[src/rtl/imem_loader.sv]
// Byte-stream loader for the instruction memory write port: assembles MSB-first bytes
// into words and writes them sequentially from address 0.
module imem_loader #(
   parameter int unsigned tam_entrada = 1024,
   parameter int unsigned tam_salida  = 32
) (
   input  logic                            CLK,
   input  logic                            RST_n,
   input  logic                            start,
   input  logic [$clog2(tam_entrada):0]    load_len,
   input  logic                            abort,
   input  logic                            byte_valid,
   input  logic [7:0]                      byte_data,
   output logic                            byte_ready,
   output logic                            we,
   output logic [$clog2(tam_entrada)-1:0]  waddr,
   output logic [tam_salida-1:0]           wdata,
   output logic                            busy,
   output logic                            done,
   output logic                            err
);

   localparam int unsigned AW = $clog2(tam_entrada);
   localparam int unsigned NB = tam_salida / 8;
   localparam int unsigned BW = $clog2(NB + 1);

   typedef enum logic [1:0] {IDLE, COLLECT, WRITE, FINISH} state_t;

   state_t        state, state_d;
   logic [AW:0]   len;
   logic [AW:0]   word_cnt;
   logic [BW-1:0] byte_cnt;
   logic          accept;
   logic          start_ok;
   logic          done_d;
   logic          err_d;
   logic          last_byte;
   logic          last_word;

   assign last_byte = (byte_cnt == BW'(NB - 1));
   assign last_word = ((word_cnt + (AW+1)'(1)) == len);

   // State register
   always_ff @(posedge CLK or negedge RST_n) begin
      if (!RST_n) state <= IDLE;
      else        state <= state_d;
   end

   // Next state and state-decoded controls; abort outranks everything else
   always_comb begin
      state_d    = state;
      byte_ready = 1'b0;
      we         = 1'b0;
      busy       = (state != IDLE);
      accept     = 1'b0;
      start_ok   = 1'b0;
      err_d      = 1'b0;
      case (state)
         IDLE: begin
            if (start && !abort) begin
               if (load_len == '0)
                  state_d = FINISH;
               else if (load_len > (AW+1)'(tam_entrada))
                  err_d = 1'b1;
               else begin
                  start_ok = 1'b1;
                  state_d  = COLLECT;
               end
            end
         end
         COLLECT: begin
            byte_ready = 1'b1;
            if (abort)
               state_d = IDLE;
            else if (byte_valid) begin
               accept = 1'b1;
               if (last_byte) state_d = WRITE;
            end
         end
         WRITE: begin
            we = 1'b1;
            if (abort)          state_d = IDLE;
            else if (last_word) state_d = FINISH;
            else                state_d = COLLECT;
         end
         FINISH:  state_d = IDLE;
         default: state_d = IDLE;
      endcase
      done_d = (state_d == FINISH);
   end

   // Datapath: counters, write address, word shift register, status pulses
   always_ff @(posedge CLK or negedge RST_n) begin
      if (!RST_n) begin
         len      <= '0;
         word_cnt <= '0;
         byte_cnt <= '0;
         waddr    <= '0;
         wdata    <= '0;
         done     <= 1'b0;
         err      <= 1'b0;
      end else begin
         done <= done_d;
         err  <= err_d;
         if (start_ok) begin
            len      <= load_len;
            word_cnt <= '0;
            byte_cnt <= '0;
            waddr    <= '0;
         end
         if (accept) begin
            wdata    <= tam_salida'({wdata, byte_data});
            byte_cnt <= byte_cnt + BW'(1);
         end
         if (state == WRITE) begin
            byte_cnt <= '0;
            word_cnt <= word_cnt + (AW+1)'(1);
            if (state_d == COLLECT) waddr <= waddr + AW'(1);
         end
      end
   end

endmodule

[config.mk]
export PLATFORM = asap7
export DESIGN_NAME = imem_loader
export DESIGN_NICKNAME = d
export VERILOG_FILES = /design/src/rtl/imem_loader.sv
export SDC_FILE = /design/constraint.sdc
export NUM_CORES = 1
export LEC_CHECK = 0
export BUFFER_PORTS_ARGS = -buffer_cell BUFx4_ASAP7_75t_R
export CAP_MARGIN = 20
export CELL_PAD_IN_SITES_DETAIL_PLACEMENT = 1
export CELL_PAD_IN_SITES_GLOBAL_PLACEMENT = 1
export CORE_UTILIZATION = 41
export CORNER = BC
export CTS_BUF_LIST = BUFx16f_ASAP7_75t_R
export DETAILED_ROUTE_END_ITERATION = 12
export PLACE_DENSITY_LB_ADDON = 0.1
export SLEW_MARGIN = 10
export SYNTH_ARGS = -nofsm -noshare
export SYNTH_HDL_FRONTEND = slang
export SYNTH_SLANG_ARGS = --single-unit
[constraint.sdc]
# times in ps, capacitances in fF
create_clock -name CLK -period 330 [get_ports CLK]
set_input_delay 0 -clock CLK [delete_from_list [all_inputs] [get_ports CLK]]
set_output_delay 0 -clock CLK [all_outputs]
set_load 2 [all_outputs]
==> flow_metrics.py, run 1 <==
metrics = {
    "logic_synthesis": {
        "async_flop_share_pct": 100,
        "ys.flop_type": "DFFASRHQNx1",
        "ys_warn_count": 1,
        "syn_area_um2": 56.1,
        "netlist_instances": 395,
        "avgSynthCellArea_um2": 0.142,
        "ys_types": 32,
        "ys_seq_area_share_pct": 48.0,
        "synth_seq_cells": 71,
        "synth.largest_area_cell": "DFFASRHQNx1",
        "yosysTopAreaCellShare_pct": 48.0,
        "synth_area_leaders": "DFFASRHQNx1 (48%), OA21x2 (6.4%), AO21x1 (5.9%)",
    },
    "floorplanning": {
        "io_pins": 71,
        "num_rows": 43,
        "start_util_pct": 41.4,
        "die_area_um2": 187,
        "core_um2": 135,
        "dieHeight_um": 13.7,
        "die_w_um": 13.7,
    },
    "drt": {
        "wl_m4_um": 59,
        "vias": 4061,
        "routed_wl_um": 1140,
        "wl_per_cell_um": 1.72,
        "drt_first_pass_iters": 3,
        "drc_errors": 0,
        "m2_length_um": 495,
        "ant_nets": 0,
        "drtIter0Drc": 47,
        "routed_via_density": 6.13,
        "route.m3.wl_um": 547,
    },
    "critical_path": {
        "rr_worst_depth": 8,
        "r2r_slack_ps": 36,
        "rr_endpoint": "waddr[2]$_DFF_PN0_",
        "cp-end-kind": "flop",
        "worstPathRequired_ps": 351,
        "worstSetupPathType": "reg -> reg",
        "crit_fanout": 11,
        "rr_startpoint": "word_cnt[2]$_DFFE_PN0P_",
        "crit_arrival_ps": 316,
        "start_kind": "flop",
    },
    "worst_hold_path": {
        "min_path_type": "in -> async",
    },
    "timing": {
        "worst_pin_slew_ps": 224,
        "skew_ps": 3.22,
        "finalSetupViolations": 0,
        "whs_ps": -3.93,
        "hold_viol": 2,
        "fin_crit_ps": 294,
        "fmax_ghz": 3.40,
        "tns_ps": 0,
        "slew_headroom_pct": 30.0,
        "fin_crit_sh_pct": 89.2,
        "slew_violations": 0,
        "rsz0062_at_grt": "false",
    },
    "final_layout": {
        "area_growth_pct": 31.6,
        "fin_cells": 663,
        "finalInstanceArea_um2": 73.8,
        "drive_gt1_share_pct": 38.5,
        "antenna_cells": 0,
        "fin_nets": 596,
    },
    "power_and_ir_drop": {
        "intPower_mw": 1.20,
        "powerDensity_nw_per_um2": 24400,
        "p_total_mw": 1.80,
        "p_comb_share_pct": 45.1,
        "switching_share_pct": 33.4,
        "p_switching_mw": 0.600,
        "sequentialPowerShare_pct": 32.9,
        "pwr-share-clk_pct": 22.0,
        "ir_drop_mv": 6.36,
        "total_leakage_power_nw": 39.5,
    },
    "cts": {
        "clock_latency_ps": 38,
        "clk_pin_slew_worst_paths_ps": 8,
        "htree_num_levels": 3,
        "cts.sinks": 71,
        "cts_max_path_buffers": 2,
        "cts_tree": "done",
        "root_buffer": "BUFx16f",
        "numCtsBuffers": 9,
    },
    "placed_design": {
        "dpl.hpwl_um": 806,
        "routabilityCongestion": 0.529,
        "postPlaceCellArea_um2": 67.6,
        "port_buffers": 70,
        "dpl.cell_count": 607,
    },
    "run_status": {
        "violations": "negative hold slack",
        "outcome": "finished with violations",
    },
    "grt": {
        "grt_max_degree": 72,
        "grt_pass1_wl_um": 1920,
        "grt_pass1_vias": 3894,
        "track_usage_pct": 7.84,
        "gr-total-overflow": 0,
    },
    "flow_run": {
        "cap_violations": 0,
    },
}
==> through the flow <==
stage | hold slack (ps) | setup slack, ps | util, %
6_report | -3.93 | 35.7 | 54.5
5_1_grt | 1.73 | 27.9 | 54.5
4_1_cts | 1.56 | 35.9 | 54.4
3_5_place_dp | 20.6 | 38.8 | 49.9
3_3_place_gp | 20.3 | 42.8 | 49.9
2_1_floorplan | -16.9 | 46.7 | -
==> sequential cells by signal, indices dropped and copies added (netlist names) <==
register	count
state	2
done	1
wdata	32
waddr	10
len	11
err	1
word_cnt	11
byte_cnt	3
==> cells in the mapped netlist (4+ instances only) <==
cell type and instances:
AND2x2 21, OR5x1 4, OA211x2 5, XOR2x2 7
AO21x2 4, OR3x1 11, DFFASRHQNx1 71, INVx1 62
XNOR2x2 9, OR2x2 5, AND4x1 5, BUFx2 14
OR4x1 10, OA21x2 35, AO21x1 38, AND3x1 8
NOR2x1 16, OAI21x1 15, NAND2x1 31, AO221x1 4
==> cell usage in the layout, fill, tap and decap left out, drive strengths merged <==
cell type / instances
NOR2: 16
NOR3: 1
AND3: 8
OR2: 5
XOR2: 7
AO221: 6
NAND2: 31
AND5: 1
AO21: 42
AO22: 1
OR5: 4
INV: 69
OR4: 10
NAND3: 2
OAI21: 15
TIEHI: 71
AND4: 5
DFFASRHQN: 71
AND2: 21
OA21: 35
AOI21: 3
BUF: 125
OR3: 13
XNOR2: 10
OA211: 5
==> critical path, cell delays in order, from the launching register on <==
cell         delay, ps
DFFASRHQNx1         54
OR4x1               42
BUFx3               22
OR3x1               26
AO21x1              17
AO221x1             25
OR3x2               36
AOI21x1             24
AO221x2             30
==> per-layer routing <==
layer	global-route usage, %	part of all wire [%]	up-vias
M3	15.1	48	151
M2	18.2	43	2288
M4	2.23	5.2	42
M6	0	0	0
M5	3.04	3.4	0
M7	0	0	-
M1	-	-	1580
==> how the worst max path moves through the flow <==
stage,end,slack [ps],start,cells past startpoint
3_3_place_gp,waddr[2]$_DFF_PN0_,43,word_cnt[2]$_DFFE_PN0P_,7
6_report,waddr[2]$_DFF_PN0_,36,word_cnt[2]$_DFFE_PN0P_,8
2_1_floorplan,waddr[2]$_DFF_PN0_,47,word_cnt[1]$_DFFE_PN0P_,10
5_1_grt,waddr[2]$_DFF_PN0_,28,word_cnt[2]$_DFFE_PN0P_,8
4_1_cts,waddr[2]$_DFF_PN0_,36,word_cnt[2]$_DFFE_PN0P_,8
3_5_place_dp,waddr[3]$_DFF_PN0_,39,word_cnt[2]$_DFFE_PN0P_,8
==> repair_timing <==
item                                   CTS  global route
hold buffers                            39             1
resized for setup                        0             0
endpoints found under the hold margin   92             1
setup buffers                            0             0
==> final cells by class <==
cell class,count,area [um^2]
clock buffer,9,2.89
tie,71,3.11
timing repair buffer,116,10.6
clock inverter,7,0.394
fill,976,61.6
tap,86,2.51
multi-input combinational,241,24.6
inverter,62,2.71
sequential,71,26.9
==> power groups by stage <==
stage / Sequential, mW / Combinational [mW] / Clock [mW]
after floorplan: 0.579 / 0.593 / 0
after global placement: 0.595 / 0.797 / 0
after detailed placement: 0.596 / 0.805 / 0
after CTS: 0.592 / 0.818 / 0.400
after global routing: 0.601 / 0.849 / 0.414
final: 0.591 / 0.811 / 0.396
==> logic make-up (layout without fill, tap and decap cells) <==
kind of cell | count (synthesis) | in the layout | share of synthesized area, %
AND/OR/NAND/NOR | 117 | 117 | 19.3
AO/OA/AOI/OAI | 107 | 107 | 19.7
buffers and inverters | 82 | 194 | 8.01
flip-flops | 71 | 71 | 48.0
XOR/XNOR | 17 | 17 | 4.89
other | 1 | 71 | 0.0780
Power figures use the tool's default switching activity.
==> run 2, diff against run 1 <==
--- a/config.mk
+++ b/config.mk
@@ -7,7 +7,7 @@
 export LEC_CHECK = 0
 export BUFFER_PORTS_ARGS = -buffer_cell BUFx4_ASAP7_75t_R
 export CAP_MARGIN = 20
-export CELL_PAD_IN_SITES_DETAIL_PLACEMENT = 1
+export CELL_PAD_IN_SITES_DETAIL_PLACEMENT = 0
 export CELL_PAD_IN_SITES_GLOBAL_PLACEMENT = 1
 export CORE_UTILIZATION = 41
 export CORNER = BC
==> run 2 against run 1 <==
- the run now ends clean
- critical path depth unchanged
- clock skew is 0.70 ps higher
- sequential share of layout area did not move
- via count fell by 0.62%
- clock power about the same
- combinational power about the same
- sequential cell count did not move
- worst setup slack worse by 0.071 ps
- critical endpoint unchanged
- highest routed layer unchanged
==> flow_metrics.py, run 2 (same netlist as run 1, synthesis figures left out) <==
metrics = {
    "final_layout": {
        "area_growth_pct": 31.6,
        "antenna_cells": 0,
        "reg_top3": "wdata: 32 flops, len: 11 flops, word_cnt: 11 flops",
        "nFillCells": 795,
        "final_core_util_pct": 54.5,
        "fin_cells": 663,
        "layout_common_cells": "DFFASRHQNx1 (71), TIEHIx1 (71), BUFx4 (70), INVx1 (64), BUFx2 (40)",
        "finalInstanceArea_um2": 73.8,
        "fin_nets": 596,
        "regMostFlops": "wdata",
        "drive_gt1_share_pct": 38.3,
        "largest_reg_flops": 32,
    },
    "cts": {
        "cts_resized": 0,
        "numCtsBuffers": 9,
        "cts_max_path_buffers": 2,
        "htree_num_levels": 3,
        "root_buffer": "BUFx16f",
        "cts_tree": "done",
        "clock_latency_ps": 38,
        "clk_pin_slew_worst_paths_ps": 9,
        "cts.sinks": 71,
    },
    "timing": {
        "rsz0062_at_grt": "false",
        "fin_crit_sh_pct": 89.2,
        "slew_headroom_pct": 52.4,
        "worst_pin_slew_ps": 152,
        "hold_viol": 0,
        "finalSetupViolations": 0,
        "slew_violations": 0,
        "tns_ps": 0,
        "skew_ps": 3.91,
        "fin_crit_ps": 294,
        "fmax_ghz": 3.40,
    },
    "floorplanning": {
        "die_w_um": 13.7,
        "dieHeight_um": 13.7,
        "num_rows": 43,
        "core_um2": 135,
        "die_area_um2": 187,
        "start_util_pct": 41.4,
        "io_pins": 71,
    },
    "critical_path": {
        "r2r_slack_ps": 36,
        "critPathCapture": "waddr[2]$_DFF_PN0_",
        "critPathTopFamily": "simple AND/OR/NAND/NOR gates",
        "rr_startpoint": "word_cnt[2]$_DFFE_PN0P_",
        "worstPathRequired_ps": 351,
        "worstSetupPathType": "reg -> reg",
        "worstPathCellList": "OR4x1 > BUFx3 > OR3x1 > AO21x1 > AO221x1 > OR3x2 > AOI21x1 > AO221x2",
        "crit_start": "word_cnt[2]$_DFFE_PN0P_",
        "slowest_delay_ps": 53,
        "rr_worst_depth": 8,
        "cp-end-kind": "flop",
        "critPathBufInv": 1,
        "cp_slowest_cell": "DFFASRHQNx1",
        "crit_arrival_ps": 316,
        "crit_fanout": 11,
        "rr_endpoint": "waddr[2]$_DFF_PN0_",
        "start_kind": "flop",
        "path_depth": 8,
    },
    "drt": {
        "vias": 4036,
        "ant_nets": 0,
        "drc_errors": 0,
        "drt_first_pass_iters": 3,
        "wl_per_cell_um": 1.63,
        "drtIter0Drc": 80,
        "routed_via_density": 6.09,
        "routed_wl_um": 1080,
    },
    "worst_hold_path": {
        "min_path_type": "in -> reg",
    },
    "grt": {
        "track_usage_pct": 7.35,
        "grt_max_degree": 72,
        "grt_pass1_vias": 3769,
        "gr-total-overflow": 0,
        "grt_pass1_wl_um": 1790,
    },
    "placed_design": {
        "routabilityCongestion": 0.529,
        "postPlaceCellArea_um2": 67.6,
        "port_buffers": 70,
        "dpl.hpwl_um": 775,
        "dpl.cell_count": 607,
    },
    "power_and_ir_drop": {
        "powerDensity_nw_per_um2": 24300,
        "p_total_mw": 1.80,
        "ir_drop_mv": 6.13,
        "total_leakage_power_nw": 39.5,
    },
    "run_status": {
        "outcome": "finished clean",
    },
    "flow_run": {
        "cap_violations": 0,
    },
}
[run 2: worst min-delay path by stage]
stage	startpoint	to	slack, ps	cells after the start
after floorplan	RST_n	byte_cnt[0]$_DFFE_PN0P_	-17	0
after global placement	byte_data[6]	wdata[6]$_DFFE_PN0P_	20	2
after detailed placement	byte_data[6]	wdata[6]$_DFFE_PN0P_	20	2
after CTS	load_len[10]	len[10]$_DFFE_PN0P_	0.9	3
after global routing	load_len[10]	len[10]$_DFFE_PN0P_	0.6	3
final	load_len[10]	len[10]$_DFFE_PN0P_	1	3
[run 2: stage by stage]
stage	hold slack (ps)	worst slack [ps]
floorplan	-16.9	46.7
global placement	20.3	42.8
detailed placement	20.5	39.0
CTS	0.880	34.6
global route	0.623	25.4
finish	1.41	35.7
[run 2: cell type report]
type	count	area, um^2	area share (%)
Multi-Input combinational cell	241	24.6	33.4
Clock inverter	7	0.394	0.533
Clock buffer	9	2.89	3.91
Tap cell	86	2.51	3.40
Sequential cell	71	26.9	36.5
Inverter	62	2.71	3.68
Timing Repair Buffer	116	10.6	14.4
Tie cell	71	3.11	4.21
[run 2: what timing repair did]
| action | CTS | global route |
|---|---|---|
| setup buffers | 0 | 0 |
| hold buffers | 39 | 1 |
| endpoints found under the hold margin | 92 | 3 |
[run 2: worst min-delay path: stages]
cell and delay [ps]:
BUFx2 11, BUFx4 20, AO22x1 18
[run 2: report_power, final]
part	internal [mW]	total (mW)	switching (mW)	leakage, nW
clock	0.253	0.397	0.143	3.15
sequential	0.479	0.591	0.111	8.07
combinational	0.465	0.809	0.344	28.2
[run 2: metal layers]
metal	GRT usage (%)	wire length [um]
M5	2.28	32
M4	2.83	80
M6	0	0
M7	0	0
M3	13.6	502
M2	17.6	468
==> run 3, diff against run 2 <==
--- a/config.mk
+++ b/config.mk
@@ -13,6 +13,7 @@
 export CORNER = BC
 export CTS_BUF_LIST = BUFx16f_ASAP7_75t_R
 export DETAILED_ROUTE_END_ITERATION = 12
+export HOLD_SLACK_MARGIN = 8.0
 export PLACE_DENSITY_LB_ADDON = 0.1
 export SLEW_MARGIN = 10
 export SYNTH_ARGS = -nofsm -noshare
==> run 3 against run 2 <==
- non-clock buffer count increased by 23
- count of clock-buffer cells in the layout did not move
- clock skew down 0.24 ps
- total power increased by 2.4%
- critical path depth is the same
- sequential power about the same
- worst hold slack improved by 10 ps
- clock power is essentially flat
- design area grew 2.3%
- register-to-register slack is essentially flat
==> flow_metrics.py, run 3 (same netlist as run 1, synthesis figures left out) <==
metrics = {
    "timing": {
        "skew_ps": 3.68,
        "whs_ps": 11.8,
        "slew_headroom_pct": 31.1,
        "finalSetupViolations": 0,
        "tns_ps": 0,
        "fin_crit_sh_pct": 89.3,
        "rsz0062_at_grt": "false",
        "fmax_ghz": 3.39,
        "slew_violations": 0,
        "hold_viol": 0,
        "worst_pin_slew_ps": 220,
        "fin_crit_ps": 295,
    },
    "grt": {
        "m2_usage_pct": 18.0,
        "grt_busiest_layer": "M2",
        "gr-total-overflow": 0,
        "m3_usage_pct": 14.2,
        "grt_pass1_wl_um": 1840,
        "use_m4_pct": 2.83,
        "track_usage_pct": 7.58,
        "grt_pass1_vias": 3901,
        "grt_max_degree": 60,
    },
    "critical_path": {
        "slowest_delay_ps": 53,
        "critPathTopFamily": "simple AND/OR/NAND/NOR gates",
        "worstPathRequired_ps": 351,
        "crit_fanout": 11,
        "start_kind": "flop",
        "critPathBufInv": 1,
        "worstSetupPathType": "reg -> reg",
        "crit_arrival_ps": 316,
        "cp_slowest_cell": "DFFASRHQNx1",
        "worstPathCellList": "OR4x1 > BUFx3 > OR3x1 > AO21x1 > AO221x1 > OR3x2 > AOI21x1 > AO221x2",
        "cp-end-kind": "flop",
    },
    "placed_design": {
        "port_buffers": 70,
        "dpl.hpwl_um": 775,
        "routabilityCongestion": 0.529,
    },
    "drt": {
        "drc_errors": 0,
        "routed_via_density": 6.01,
        "vias": 4123,
        "drtIter0Drc": 60,
        "ant_nets": 0,
        "drt_first_pass_iters": 4,
        "wl_per_cell_um": 1.62,
        "routed_wl_um": 1110,
    },
    "power_and_ir_drop": {
        "total_leakage_power_nw": 40.5,
        "ir_drop_mv": 6.24,
        "p_total_mw": 1.84,
        "powerDensity_nw_per_um2": 24400,
    },
    "cts": {
        "htree_num_levels": 3,
        "clock_latency_ps": 38,
        "clk_pin_slew_worst_paths_ps": 8,
        "cts.sinks": 71,
        "root_buffer": "BUFx16f",
        "numCtsBuffers": 9,
        "cts_tree": "done",
        "cts_setup_buffers": 0,
        "cts_max_path_buffers": 2,
        "cts_resized": 0,
    },
    "worst_hold_path": {
        "min_path_type": "in -> reg",
    },
    "final_layout": {
        "layout_common_cells": "DFFASRHQNx1 (71), TIEHIx1 (71), BUFx4 (70), INVx1 (64), BUFx2 (63)",
        "reg_top3": "wdata: 32 flops, len: 11 flops, word_cnt: 11 flops",
        "regMostFlops": "wdata",
        "area_growth_pct": 34.6,
        "fin_nets": 619,
        "largest_reg_flops": 32,
        "antenna_cells": 0,
        "drive_gt1_share_pct": 40.7,
        "final_core_util_pct": 55.7,
    },
    "run_status": {
        "outcome": "finished clean",
    },
    "floorplanning": {
        "io_pins": 71,
        "dieHeight_um": 13.7,
        "start_util_pct": 41.4,
        "die_area_um2": 187,
        "core_um2": 135,
        "num_rows": 43,
        "die_w_um": 13.7,
    },
    "flow_run": {
        "cap_violations": 0,
    },
}
## run 3: changes by cell type in the layout (fill, tap and decap cells not counted), sizes merged
cell / change
BUF: +23
## run 3: path summary, 6_finish.rpt
check / endpoint / slack (ps) / cells after the start / startpoint
min reg2reg: waddr[4]$_DFF_PN0_ / 40 / 1 / waddr[4]$_DFF_PN0_
max reg2reg: waddr[2]$_DFF_PN0_ / 35 / 8 / word_cnt[2]$_DFFE_PN0P_
max: waddr[2]$_DFF_PN0_ / 35 / 8 / word_cnt[2]$_DFFE_PN0P_
min: state[0]$_DFF_PN0_ / 12 / 4 / load_len[10]
max in group asynchronous: len[3]$_DFFE_PN0P_ / 232 / 5 / RST_n
min in group asynchronous: len[10]$_DFFE_PN0P_ / 19 / 5 / RST_n
## run 3: cell type report
cell class	instances	area [um^2]
Tap cell	86	2.51
Fill cell	811	60.0
Multi-Input combinational cell	241	24.6
Clock inverter	7	0.394
Tie cell	71	3.11
Inverter	62	2.71
Timing Repair Buffer	139	12.3
Clock buffer	9	2.89
Sequential cell	71	26.9
## run 3: power breakdown
part           total, mW  internal (mW)  switching [mW]
registers          0.591          0.480           0.111
clock network      0.396          0.253           0.143
logic              0.852          0.497           0.355
total               1.84           1.23           0.610
## run 3: per-stage QoR
step | instances | worst slack (ps) | area (um^2)
6_report | 686 | 35.3 | 75.5
5_1_grt | 686 | 25.3 | 75.5
4_1_cts | 686 | 34.6 | 75.5
3_5_place_dp | 607 | 39.0 | 67.6
3_3_place_gp | 607 | 42.8 | 67.6
2_1_floorplan | 465 | 46.7 | 59.1
## run 3: worst register-to-register path, stage by stage, from the launching register on
cell,delay [ps]
DFFASRHQNx1,53
OR4x1,42
BUFx3,23
OR3x1,26
AO21x1,17
AO221x1,25
OR3x2,37
AOI21x1,25
AO221x2,30
## run 3: repair_timing
item	in CTS	in global routing
hold buffers	63	0
endpoints found under the setup margin	0	0
endpoints found under the hold margin	93	0
## run 3: routing by layer
layer	share of wire [%]	wire, um	vias up
M1	-	-	1626
M2	43	480	2284
M3	47	523	171
M4	6.9	77	42
M5	2.9	32	0
M6	0	0	0
M7	0	0	-
